`src/rtl/time_counter_gen.sv`:
```
// Time-of-day counter: 24-hour BCD core with prescaled seconds, digit loads in set mode,
// and a combinational 12/24-hour display mapping.
module time_counter_gen #(
   parameter int unsigned CLK_PER_SEC = 1,
   parameter bit          DEFAULT_12H = 1'b0
) (
   input  logic       clk,
   input  logic       rst,
   input  logic       set_mode,
   input  logic       load,
   input  logic [5:0] cursor,
   input  logic [3:0] n_digit,
   input  logic       mode_12h_ovr,
   output logic [3:0] sec0,
   output logic [3:0] sec1,
   output logic [3:0] min0,
   output logic [3:0] min1,
   output logic [3:0] hrs0,
   output logic [3:0] hrs1,
   output logic       pm,
   output logic       sec_pulse,
   output logic       day_wrap,
   output logic       load_err
);

   localparam int unsigned PW = (CLK_PER_SEC > 1) ? $clog2(CLK_PER_SEC) : 1;
   localparam logic [PW-1:0] PRESC_MAX = PW'(CLK_PER_SEC - 1);

   logic [PW-1:0] presc_q, presc_d;
   logic [3:0]    sec0_q, sec0_d, sec1_q, sec1_d, min0_q, min0_d;
   logic [3:0]    min1_q, min1_d, hrs0_q, hrs0_d, hrs1_q, hrs1_d;
   logic          sec_pulse_q, sec_pulse_d, day_wrap_q, day_wrap_d;
   logic          load_err_q, load_err_d;

   logic          tick;
   logic          c0, c1, c2, c3, wrap;
   logic          load_ok;
   logic [7:0]    hr_bin, hr_disp;
   logic          mode_12h;

   // Next-state: prescaler, carry chain and digit loads
   always_comb begin
      presc_d     = presc_q;
      sec0_d      = sec0_q;
      sec1_d      = sec1_q;
      min0_d      = min0_q;
      min1_d      = min1_q;
      hrs0_d      = hrs0_q;
      hrs1_d      = hrs1_q;
      sec_pulse_d = 1'b0;
      day_wrap_d  = 1'b0;
      load_err_d  = 1'b0;
      tick        = 1'b0;
      load_ok     = 1'b0;

      c0   = (sec0_q == 4'd9);
      c1   = c0 && (sec1_q == 4'd5);
      c2   = c1 && (min0_q == 4'd9);
      c3   = c2 && (min1_q == 4'd5);
      wrap = c3 && (hrs1_q == 4'd2) && (hrs0_q == 4'd3);

      if (set_mode) begin
         presc_d = '0;
         if (load) begin
            // Non-one-hot cursors fall into default and are rejected
            unique case (cursor)
               6'b000001: load_ok = (n_digit <= 4'd9);
               6'b000010: load_ok = (n_digit <= 4'd5);
               6'b000100: load_ok = (n_digit <= 4'd9);
               6'b001000: load_ok = (n_digit <= 4'd5);
               6'b010000: load_ok = (n_digit <= 4'd9) &&
                                    (8'(hrs1_q) * 8'd10 + 8'(n_digit) <= 8'd23);
               6'b100000: load_ok = (n_digit <= 4'd2) &&
                                    (8'(n_digit) * 8'd10 + 8'(hrs0_q) <= 8'd23);
               default:   load_ok = 1'b0;
            endcase
            if (load_ok) begin
               if (cursor[0]) sec0_d = n_digit;
               if (cursor[1]) sec1_d = n_digit;
               if (cursor[2]) min0_d = n_digit;
               if (cursor[3]) min1_d = n_digit;
               if (cursor[4]) hrs0_d = n_digit;
               if (cursor[5]) hrs1_d = n_digit;
            end else begin
               load_err_d = 1'b1;
            end
         end
      end else begin
         load_err_d = load;
         if (presc_q == PRESC_MAX) begin
            presc_d = '0;
            tick    = 1'b1;
         end else begin
            presc_d = presc_q + PW'(1);
         end
      end

      if (tick) begin
         sec_pulse_d = 1'b1;
         sec0_d = c0 ? 4'd0 : sec0_q + 4'd1;
         if (c0) sec1_d = (sec1_q == 4'd5) ? 4'd0 : sec1_q + 4'd1;
         if (c1) min0_d = (min0_q == 4'd9) ? 4'd0 : min0_q + 4'd1;
         if (c2) min1_d = (min1_q == 4'd5) ? 4'd0 : min1_q + 4'd1;
         if (wrap) begin
            hrs0_d     = 4'd0;
            hrs1_d     = 4'd0;
            day_wrap_d = 1'b1;
         end else if (c3) begin
            hrs0_d = (hrs0_q == 4'd9) ? 4'd0 : hrs0_q + 4'd1;
            if (hrs0_q == 4'd9) hrs1_d = hrs1_q + 4'd1;
         end
      end
   end

   always_ff @(posedge clk) begin
      if (rst) begin
         presc_q     <= '0;
         sec0_q      <= 4'd0;
         sec1_q      <= 4'd0;
         min0_q      <= 4'd0;
         min1_q      <= 4'd0;
         hrs0_q      <= 4'd0;
         hrs1_q      <= 4'd0;
         sec_pulse_q <= 1'b0;
         day_wrap_q  <= 1'b0;
         load_err_q  <= 1'b0;
      end else begin
         presc_q     <= presc_d;
         sec0_q      <= sec0_d;
         sec1_q      <= sec1_d;
         min0_q      <= min0_d;
         min1_q      <= min1_d;
         hrs0_q      <= hrs0_d;
         hrs1_q      <= hrs1_d;
         sec_pulse_q <= sec_pulse_d;
         day_wrap_q  <= day_wrap_d;
         load_err_q  <= load_err_d;
      end
   end

   // Display mapping: hour 0 and 12 show as 12, 13..23 fold down by 12
   always_comb begin
      mode_12h = mode_12h_ovr | DEFAULT_12H;
      hr_bin   = 8'(hrs1_q) * 8'd10 + 8'(hrs0_q);
      pm       = (hr_bin >= 8'd12);
      if (hr_bin == 8'd0)       hr_disp = 8'd12;
      else if (hr_bin > 8'd12)  hr_disp = hr_bin - 8'd12;
      else                      hr_disp = hr_bin;
      if (mode_12h) begin
         hrs1 = (hr_disp >= 8'd10) ? 4'd1 : 4'd0;
         hrs0 = (hr_disp >= 8'd10) ? 4'(hr_disp - 8'd10) : 4'(hr_disp);
      end else begin
         hrs1 = hrs1_q;
         hrs0 = hrs0_q;
      end
   end

   assign sec0      = sec0_q;
   assign sec1      = sec1_q;
   assign min0      = min0_q;
   assign min1      = min1_q;
   assign sec_pulse = sec_pulse_q;
   assign day_wrap  = day_wrap_q;
   assign load_err  = load_err_q;

endmodule

```
`config.mk`:
```
export PLATFORM = asap7
export DESIGN_NAME = time_counter_gen
export DESIGN_NICKNAME = d
export VERILOG_FILES = /design/src/rtl/time_counter_gen.sv
export SDC_FILE = /design/constraint.sdc
export NUM_CORES = 1
export LEC_CHECK = 0
export ABC_AREA = 1
export BUFFER_PORTS_ARGS = -buffer_cell BUFx2_ASAP7_75t_R
export CAP_MARGIN = 15
export CORE_MARGIN = 2.5
export CORE_UTILIZATION = 53
export CORNER = TC
export CTS_CLUSTER_SIZE = 40
export DETAILED_ROUTE_END_ITERATION = 6
export GPL_TIMING_DRIVEN = 1
export PLACE_DENSITY = 0.82
export SLEW_MARGIN = 25
export SYNTH_ARGS = -nofsm -noshare
export SYNTH_HDL_FRONTEND = slang
export SYNTH_SLANG_ARGS = --single-unit
```
`constraint.sdc`:
```
# times in ps, capacitances in fF
create_clock -name clk -period 540 [get_ports clk]
set_input_delay 81 -clock clk [delete_from_list [all_inputs] [get_ports clk]]
set_output_delay 81 -clock clk [all_outputs]
set_load 5 [all_outputs]
```
Word level (Yosys, flattened, before mapping) --
Index checks and enable logic that the tools add are counted.
Cells by class: $add $sub $neg 12, equality and inequality tests 13, shift-type cells 0, reductions and logical operators 17, multiplexer cells 59, bitwise logic cells 2, multiply operators 2, magnitude comparators 8, divide/modulo/power cells 0
Operators with widths (count):
- 2-to-1 mux 4 bit | 46
- adder 4 x 1 -> 4 bit, second input constant | 6
- adder 8 x 4 -> 8 bit | 3
- >= comparator 8 x 4 -> 1 bit, second input constant | 2
- less-or-equal comparator 8 x 5 -> 1 bit, second input constant | 2
- 2-to-1 mux 8 bit | 2
- multiplier 4 x 3 -> 7 bit, second input constant | 2
- equality test 4 bit, second input constant | 3
- 2-to-1 mux 1 bit | 10
- equality test 4 x 2 -> 1 bit, second input constant | 2
- equality test 4 x 3 -> 1 bit, second input constant | 2
- > comparator 8 x 4 -> 1 bit, second input constant | 1
- zero test 8 bit | 1
- nonzero test 2 bit | 4
- subtractor 8 x 4 -> 8 bit, second input constant | 1
- logical AND 1 bit | 7
- equality test 6 x 1 -> 1 bit, second input constant | 1
- equality test 6 x 2 -> 1 bit, second input constant | 1
- equality test 6 x 3 -> 1 bit, second input constant | 1
- equality test 6 x 4 -> 1 bit, second input constant | 1
- equality test 6 x 5 -> 1 bit, second input constant | 1
- equality test 6 bit, second input constant | 1
- OR reduction 2 bit | 3
- less-or-equal comparator 4 x 2 -> 1 bit, second input constant | 1
- other kinds (8) | 9
Word-level totals: output and inout port bits 28, bits in latches 0, bits in writable memories 0, flip-flop bits (word level) 28, memory bits (read-only) 0, word-level logic and storage cells 123, input port bits 15, memories kept 0

Depth between registers and ports, before layout --
Gate-level depths: netlist (run 1).
word-level depth 14, depth in mapped cells 16, depth with buffers taken out 15

Worst setup path after synthesis (run 1) --
Ideal clock, no wire load.
path kind flip-flop to output port, start point reg hrs1_q[1], end point out hrs0[1], cell stages (with the launch flop) 15, data required time 459.0 ps, path slack 34.8 ps, buffers on the path 1, data arrival time 424.2 ps, cell sequence DFFHQNx1 BUFx6f INVx2 FAx1 INVx1 FAx1 NOR2x1 NAND2x1 INVx1 AOI21x1 AOI21x1 NAND2x1 AOI21x1 NAND2x1 AOI21x1
Between the ends: longest elaborated chain between the ends 8, elaborated cells between the ends (all ways) 11
RTL lines:
- start: declaration | line 31 | logic [3:0] min1_q, min1_d, hrs0_q, hrs0_d, hrs1_q, hrs1_d;
- start signal: assignment | line 134 | hrs1_q <= hrs1_d;
- multiplier 4 x 3 -> 7 bit * | line 144 | hr_bin = 8'(hrs1_q) * 8'd10 + 8'(hrs0_q);
- adder 8 x 4 -> 8 bit * | line 144
- subtractor 8 x 4 -> 8 bit or > comparator 8 x 4 -> 1 bit (tied branches) | line 147 | else if (hr_bin > 8'd12) hr_disp = hr_bin - 8'd12;
- 2-to-1 mux 8 bit | line 147
- 2-to-1 mux 8 bit * | line 146 | if (hr_bin == 8'd0) hr_disp = 8'd12;
- >= comparator 8 x 4 -> 1 bit or subtractor 4 bit (tied branches) | line 151 | hrs0 = (hr_disp >= 8'd10) ? 4'(hr_disp - 8'd10) : 4'(hr_disp);
- 2-to-1 mux 4 bit * | line 151
- 2-to-1 mux 4 bit * | line 149 | if (mode_12h) begin
- end: declaration | line 18 | output logic [3:0] hrs0,
Every way passes the cells marked *; elsewhere a longest branch is shown, timed or not.

Worst setup path in the final report (run 1) --
start point reg hrs1_q[0], end point out hrs0[2]
Same word-level chain as after synthesis.

==> reports/results.tsv, run 1 <==
metric	value	unit
synthesized cell area	40.63	um2
Worst-Skew Late Latency	53	ps
kind of critical path	reg -> out	
n_diodes	0	
largest net degree at the start of global routing	23	
predominant post-synthesis flop cell	DFFHQNx1	
Cells after Synth	376	
drt first pass iters	4	
io pins	43	
R2R Setup Slk	180	ps
Leak Pwr	0.04886	uW
CTS Buffer Depth	2	
Post-DP HPWL	689.9	um
clock sinks	28	
Yosys top cell by area	DFFHQNx1	
final net count	445	
vias per cell	6.781	
synthesized area per cell	0.1081	um2
Top Layer Used	M5	
Final Worst Setup Slack	-3.149	ps
#FFs+latches synth	28	
FFs w/ async S/R, synth	0	%
Setup crit start kind	register	
M4 WL	97	um
share of layout cells above drive strength 1	29.04	%
crit path buf inv count	5	
Tmin final	543.1	ps
net switching power figure	33.57	uW
starting DRC count in detailed routing	88	
Port Buffer Count	42	
PwrDens	2411	nW/um2
Placed Area	44.48	um2
Initial Util	55.84	%
setup violators final	2	
top cells by count, synth	INVx1 (57), AOI21x1 (49), NAND2x1 (34), NOR2x1 (32), DFFHQNx1 (28)	
Hold Crit Class	in -> reg	
DRC viols	0	
die width	13.76	um
Power Total	112.7	uW
first-pass GRT wire length	1415	um
Final Skew	5.446	ps
H-tree Lvls	1	
final wirelength	860	um
Routed Antenna Nets	0	
Fill cells	387	
Worst Path Arrival	462	ps
total number of vias	3316	
Clock power frac	25.0	%
top cells by area, synth	DFFHQNx1 (20%), AOI21x1 (14%), NAND2x1 (7.3%), NOR2x1 (6.9%), INVx1 (6.1%)	
peak supply drop	0.9121	mV
Slew @ Worst Pin	127.2	ps
Flop pwr share	55.3	%
Final period util	100.6	%
slowest CP cell	DFFHQNx1	
most frequent cell after synthesis	INVx1	
relative max-transition margin	60.24	%
Die ar.	189.2	um2
CP Max Fanout	3	
Crit path max-delay family	buffers and inverters	
GRT Residual Overflow	0	
WL/cell	1.759	um
RR Startpoint	hrs1_q[0]	
cts bufs inserted	3	
Place WS	17.83	ps
M2 WL	314	um
die height	13.76	um
Hold Vio Cnt, Final	0	
CTS tree	done	
# hold bufs at CTS	0	
CP peak stage delay	70	ps
Max-Cap Viols	0	
Area Overhead vs Synth	15.11	%
Core Area	72.77	um2
Max Slew Vio Count	0	
syn nets	393	
CP required	459	ps
final instance area	46.77	um2
total track usage	5.392	%
Setup crit end kind	primary output	
Yosys cell types	33	
register area share after synthesis	20.09	%
f_max	1841	MHz
CP Cell Sequence	NOR2x1, FAx1, INVx1, FAx1, BUFx3, AND2x4, AND3x4, NAND2x2, INVx2, AOI21x1, INVx2, AOI21x1, OAI21x1, AOI21x1, BUFx3	
post-synth top area share	20.09	%
Clock transition at path regs	49	ps
WL M3	423	um
hold path startpoint	load	
multi-input logic area	28.29	um2
FP Rows	31	
most numerous cell on the critical path	AOI21x1	
Synth Warn #	1	
Critical path origin	hrs1_q[0]	
Clock Root Buffer	BUFx2	
sw frac	29.77	%
GPL Wtd Cong	0.5689	
failing checks	setup timing	
status	finished, violations left	
Comb power frac	19.6	%
Reg area	8.165	um2
vias in the first global route	3043	
Internal	79.13	uW
RSZ-0062 raised after global routing	true	
## repair_timing
action / 4_1_cts / 5_1_grt
resized for setup: 7 / 8
endpoints found under the setup margin: 4 / 4
setup buffers: 6 / 10
pin swaps: 4 / 10
## worst paths after layout
kind | endpoint | cells past startpoint
hold / removal | load_err | 2
setup / recovery | hrs0[2] | 15
setup reg to reg | min0[3] | 12
hold reg to reg | sec0[2] | 2
## power groups by stage
| stage | clock network [uW] | logic, uW | registers, uW |
|---|---|---|---|
| detailed placement | 0 | 21.8 | 65.3 |
| finish | 28.2 | 22.1 | 62.4 |
| global placement | 0 | 21.6 | 65.3 |
| floorplan | 0 | 17.4 | 65.2 |
| global route | 30.2 | 23.2 | 62.5 |
| CTS | 28.8 | 22.0 | 62.4 |
## worst register-to-register path: stages (launching register included)
cell and delay, ps:
DFFHQNx1 70, BUFx6f 24, BUFx3 24, INVx3 15
NAND2x2 23, NAND2x1 18, NAND2x1 22, OAI21x1 24
NAND3x2 34, AOI21x1 39, INVx1 29, NAND2x1 14
AOI21x1 13
## cells in the final DEF (no fill, tap or decap), types with 2 or more instances in the layout
cell type  count
AND2x2        12
AND2x4         2
AND3x1        17
AND4x1         7
AND5x1         3
AO21x1        24
AOI21x1       49
AOI22x1        6
BUFx2         41
BUFx3         25
BUFx6f         2
DFFHQNx1      28
FAx1           2
INVx1         55
INVx2          7
NAND2x1       33
NAND2x2        3
NOR2x1        30
NOR2x2         4
OA21x2         8
OAI21x1       18
OAI22x1        3
OR2x2          2
OR3x1         23
OR4x1          2
XNOR2x2        4
XOR2x2         9
## sequential cells by signal, summed over array words and instances, names as in the netlist
register and flops:
hrs0_q 4, sec_pulse 1, min0 4, presc_q 1
min1 4, sec1 4, sec0 4, day_wrap 1
hrs1_q 4, load_err 1
## cell type report
| cell class | instances | area share (%) |
|---|---|---|
| well taps | 62 | 3.865 |
| repair buffers | 65 | 11.22 |
| clock buffers | 4 | 0.7170 |
| flip-flops and latches | 28 | 17.46 |
| tie cells | 1 | 0.09352 |
| multi-input cells | 266 | 60.47 |
| inverters | 63 | 6.172 |
## per-layer routing
layer | GRT usage [%] | vias up
M7 | 0 | -
M6 | 0 | 0
M5 | 1.024 | 0
M4 | 2.443 | 21
M3 | 10.96 | 165
M2 | 11.60 | 1798
M1 | - | 1332
## metrics by stage
step | utilization, % | setup TNS, ps | instances | hold WS (ps)
floorplan | - | 0 | 376 | 64.79
global placement | 61.13 | 0 | 469 | 66.77
detailed placement | 61.13 | 0 | 469 | 67.61
CTS | 62.59 | -14.09 | 479 | 45.65
global route | 64.28 | -74.20 | 489 | 45.52
finish | 64.28 | -4.463 | 489 | 46.22
## kinds of logic after synthesis
kind of cell	Yosys count	share of synthesized area (%)
compound gates	109	30.00
xor+xnor	13	5.131
fa+ha+maj	3	1.328
buf+inv	81	11.05
flops	28	20.09
other cells	1	0.1076
simple gates	141	32.29
(Power assumes the default switching activity.)
==> run 2: changes to the inputs <==
--- a/config.mk
+++ b/config.mk
@@ -9,12 +9,12 @@
 export BUFFER_PORTS_ARGS = -buffer_cell BUFx2_ASAP7_75t_R
 export CAP_MARGIN = 15
 export CORE_MARGIN = 2.5
-export CORE_UTILIZATION = 53
+export CORE_UTILIZATION = 40
 export CORNER = TC
 export CTS_CLUSTER_SIZE = 40
 export DETAILED_ROUTE_END_ITERATION = 6
 export GPL_TIMING_DRIVEN = 1
-export PLACE_DENSITY = 0.82
+export PLACE_DENSITY = 0.67
 export SLEW_MARGIN = 25
 export SYNTH_ARGS = -nofsm -noshare
 export SYNTH_HDL_FRONTEND = slang
==> reports/results.tsv, run 2 (synthesized netlist as in run 1, its figures left out) <==
metric	value	unit
share of layout cells above drive strength 1	28.24	%
vias per cell	6.433	
Power Total	111.8	uW
Max Slew Vio Count	0	
io pins	43	
Hold Path End	load_err	
setup violators final	0	
Post-DP HPWL	733.1	um
Finished Layout Cells	497	
commonest non-fill, non-tap cells in the layout	INVx1 (56), AOI21x1 (49), BUFx2 (42)	
grt M2 use	10.01	%
Area Overhead vs Synth	14.93	%
Reg area	8.165	um2
Placed Area	44.78	um2
Slew @ Worst Pin	130.1	ps
CTS Buffer Depth	2	
Port Buffer Count	42	
Final period util	99.53	%
FF-to-FF End	sec0[0]	
CP Max Fanout	3	
Worst-Skew Late Latency	56	ps
grt M4 use	2.210	%
GPL Wtd Cong	0.5522	
Placed Cells	479	
n_diodes	0	
Hold Crit Class	in -> reg	
drt first pass iters	2	
Initial Util	41.85	%
starting DRC count in detailed routing	74	
Clock Root Buffer	BUFx2	
peak supply drop	1.071	mV
final net count	443	
cts bufs inserted	3	
largest net degree at the start of global routing	23	
hold path startpoint	load	
die width	15.08	um
final instance area	46.70	um2
R2R depth	10	
status	complete, no violations	
Setup crit end kind	primary output	
relative max-transition margin	59.34	%
PwrDens	2395	nW/um2
FP Rows	36	
Final Skew	4.999	ps
Worst Path Arrival	456	ps
# hold bufs at CTS	0	
clock sinks	28	
post-route core utilization	48.09	%
Min-Delay Path Depth	2	
Tmin final	537.5	ps
RR Startpoint	hrs1_q[1]	
Leak Pwr	0.04802	uW
total track usage	4.693	%
commonest non-fill, non-tap cell in the layout	INVx1	
Die ar.	227.3	um2
Fill cells	542	
CP required	459	ps
f_max	1861	MHz
CTS tree	done	
M3 Track Usage GR	9.301	%
DRC viols	0	
WL/cell	1.815	um
GRT Residual Overflow	0	
first-pass GRT wire length	1436	um
total number of vias	3197	
die height	15.08	um
Routed Antenna Nets	0	
R2R Setup Slk	168	ps
final wirelength	902	um
multi-input logic area	28.23	um2
Setup crit start kind	register	
vias in the first global route	2964	
Hold Vio Cnt, Final	0	
Core Area	97.10	um2
H-tree Lvls	1	
RSZ-0062 raised after global routing	true	
kind of critical path	reg -> out	
Clock transition at path regs	53	ps
GRT Max-Usage Layer	M2	
Max-Cap Viols	0	
[run 2: critical path, cell delays in order (launching register included)]
cell and delay [ps]:
DFFHQNx1 66, NOR2x1 22, FAx1 32, INVx1 22, FAx1 53, BUFx3 27, AND2x4 20, AND3x4 28
NAND2x2 13, INVx2 13, AOI21x1 22, INVx2 12, AOI21x1 18, OAI21x1 14, AOI21x1 13, BUFx3 25
[run 2: what timing repair did]
item                                    4_1_cts  5_1_grt
endpoints found under the hold margin         0        0
endpoints found under the setup margin        4        4
resized for setup                             3        5
pin swaps                                     4        8
setup buffers                                 8        6
[run 2: where the power goes]
group / internal [uW] / total [uW] / switching (uW)
clock: 6.65 / 27.2 / 20.6
combinational: 8.35 / 22.2 / 13.8
sequential: 61.7 / 62.4 / 0.743
[run 2: how the worst max path moves through the flow]
| stage | start | to | slack [ps] | cells past startpoint |
|---|---|---|---|---|
| floorplan | hrs1_q[1] | hrs0[1] | 35 | 14 |
| global placement | hrs0_q[2] | hrs0[1] | 25 | 14 |
| detailed placement | hrs0_q[2] | hrs0[1] | 13 | 14 |
| CTS | hrs1_q[0] | hrs0[1] | 3 | 14 |
| global route | hrs0_q[1] | hrs0[2] | -23 | 15 |
| finish | hrs1_q[0] | hrs0[2] | 3 | 15 |
[run 2: metrics by stage]
stage	setup WS [ps]	setup TNS, ps	hold WS [ps]
2_1_floorplan	34.76	0	64.79
3_3_place_gp	24.59	0	67.12
3_5_place_dp	12.74	0	67.26
4_1_cts	2.723	0	45.57
5_1_grt	-22.51	-77.32	44.04
6_report	2.546	0	45.47
[run 2: final cells by class]
class / instances / area share, %
tie cells: 1 / 0.09366
inverters: 63 / 6.150
well taps: 72 / 4.496
repair buffers: 63 / 10.71
clock inverters: 1 / 0.1561
flip-flops and latches: 28 / 17.48
clock buffers: 3 / 0.4683
multi-input cells: 266 / 60.44
[run 2: routing by layer]
layer	share of wire [%]	routed length [um]	vias to the layer above
M4	9.9	89	23
M7	0	0	-
M3	47	428	137
M5	4.0	36	0
M2	38	347	1709
M1	-	-	1328
M6	0	0	0
==> run 3: changes to the inputs <==
--- a/config.mk
+++ b/config.mk
@@ -5,7 +5,6 @@
 export SDC_FILE = /design/constraint.sdc
 export NUM_CORES = 1
 export LEC_CHECK = 0
-export ABC_AREA = 1
 export BUFFER_PORTS_ARGS = -buffer_cell BUFx2_ASAP7_75t_R
 export CAP_MARGIN = 15
 export CORE_MARGIN = 2.5
==> reports/results.tsv, run 3 <==
metric	value	unit
status	complete, no violations	
total number of vias	3292	
#FFs+latches synth	28	
peak supply drop	0.8970	mV
Synth Warn #	1	
top cells by area, synth	DFFHQNx1 (20%), NOR2x1 (5.5%), AND3x1 (5.3%), AND2x2 (5.1%), OA31x2 (4.8%)	
die height	15.12	um
PwrDens	2646	nW/um2
Yosys top cell by area	DFFHQNx1	
Place WS	43.81	ps
vias per cell	7.204	
Final Worst Setup Slack	15.88	ps
register area share after synthesis	19.92	%
Clock Root Buffer	BUFx2	
first-pass GRT wire length	1451	um
io pins	43	
Worst Path Arrival	443	ps
Initial Util	41.98	%
Post-DP HPWL	730.1	um
Placed Area	44.28	um2
critical path depth	11	
clock sinks	28	
H-tree Lvls	1	
CP required	459	ps
setup violators final	0	
starting DRC count in detailed routing	75	
kind of critical path	reg -> out	
GPL Wtd Cong	0.5493	
die width	15.12	um
drt first pass iters	4	
Worst-Skew Late Latency	55	ps
n_diodes	0	
R2R Setup Slk	143	ps
FP Rows	36	
FFs w/ async S/R, synth	0	%
Routed Antenna Nets	0	
CTS tree	done	
GRT Max-Usage Layer	M2	
top cells by count, synth	INVx1 (36), DFFHQNx1 (28), NOR2x1 (26), AND3x1 (25), AND2x2 (24)	
predominant post-synthesis flop cell	DFFHQNx1	
Setup crit end kind	primary output	
largest net degree at the start of global routing	22	
RR Startpoint	sec0[0]	
synthesized cell area	40.98	um2
commonest non-fill, non-tap cell in the layout	BUFx2	
CP Cell Sequence	NOR2x1, FAx1, INVx1, FAx1, INVx1, AND3x1, OA211x2, AOI211x1, AO32x1, AO21x1, BUFx3	
Core Area	97.63	um2
CP peak stage delay	70	ps
WL/cell	2.061	um
Leak Pwr	0.04568	uW
Max Slew Vio Count	0	
final instance area	45.39	um2
Cells after Synth	355	
total track usage	4.726	%
FF-to-FF End	hrs1_q[3]	
post-synth top area share	19.92	%
vias in the first global route	2966	
cts bufs inserted	3	
M3 Track Usage GR	8.933	%
crit path capture	hrs0[1]	
f_max	1908	MHz
Die ar.	228.7	um2
Area Overhead vs Synth	10.74	%
share of layout cells above drive strength 1	41.04	%
Placed Cells	446	
Clock transition at path regs	52	ps
Final Skew	5.484	ps
relative max-transition margin	53.55	%
slowest CP cell	DFFHQNx1	
CTS Buffer Depth	2	
final net count	403	
Slew @ Worst Pin	148.7	ps
Max-Cap Viols	0	
DRC viols	0	
GRT Residual Overflow	0	
hold path startpoint	set_mode	
Finished Layout Cells	457	
Setup crit start kind	register	
commonest non-fill, non-tap cells in the layout	BUFx2 (43), INVx1 (35), DFFHQNx1 (28)	
Final period util	97.06	%
Crit path max-delay family	compound AO/OA/AOI/OAI gates	
syn nets	372	
Yosys cell types	42	
Port Buffer Count	42	
synthesized area per cell	0.1154	um2
Critical path origin	hrs1_q[0]	
CP Max Fanout	4	
most frequent cell after synthesis	INVx1	
Hold Vio Cnt, Final	0	
# hold bufs at CTS	0	
final wirelength	942	um
R2R depth	6	
grt M2 use	10.86	%
crit path buf inv count	3	
Tmin final	524.1	ps
Hold Crit Class	in -> reg	
grt M4 use	1.753	%
[run 3: what timing repair did]
item                                    in CTS  in global routing
setup buffers                                3                  4
resized for setup                            0                  7
pin swaps                                    2                  6
endpoints found under the setup margin       4                  4
[run 3: worst min-delay path by stage]
stage,cells after the start,to
final,3,sec_pulse
after detailed placement,1,sec_pulse
after global placement,1,sec_pulse
after floorplan,1,sec_pulse
after CTS,3,sec_pulse
after global routing,3,sec_pulse
[run 3: where the power goes]
part	leakage (uW)	total (uW)	switching (uW)	internal, uW
registers	0.00617	64.7	2.36	62.4
clock network	0.000341	29.0	19.9	9.16
logic	0.0392	26.3	15.2	11.1
[run 3: stage by stage]
| stage | utilization (%) | hold slack (ps) | total power, uW | setup TNS [ps] |
|---|---|---|---|---|
| 2_1_floorplan | - | 58.65 | 88.53 | 0 |
| 3_3_place_gp | 45.36 | 59.47 | 93.49 | 0 |
| 3_5_place_dp | 45.36 | 60.54 | 93.73 | 0 |
| 4_1_cts | 45.97 | 56.07 | 120.1 | 0 |
| 5_1_grt | 46.49 | 57.24 | 123.2 | -4.224 |
| 6_report | 46.49 | 55.54 | 120.1 | 0 |
[run 3: layer usage]
| layer | wire length (um) | up-vias | share of wire (%) |
|---|---|---|---|
| M7 | 0 | - | 0 |
| M6 | 0 | 0 | 0 |
| M5 | 28 | 0 | 3.0 |
| M4 | 107 | 30 | 11 |
| M3 | 431 | 201 | 46 |
| M2 | 374 | 1759 | 40 |
| M1 | - | 1302 | - |
[run 3: cells by family after synthesis]
group           count (synthesis)  synth area share (%)
buf+inv                        66                 9.676
flops                          28                 19.92
simple gates                  156                 36.11
fa+ha+maj                       4                 1.636
other cells                     1                0.1067
xor+xnor                       14                 5.478
compound gates                 86                 27.07
[run 3: layout make-up]
class / count / area, um2
Tap cell: 72 / 2.100
Fill cell: 541 / 52.24
Inverter: 39 / 1.764
Sequential cell: 28 / 8.165
Multi-Input combinational cell: 260 / 28.87
Timing Repair Buffer: 53 / 4.112
Tie cell: 1 / 0.04374
Clock buffer: 4 / 0.3353
[run 3: tightest hold or removal path: stages]
cell and delay [ps]:
BUFx2 18, INVx1 15, AND3x1 19
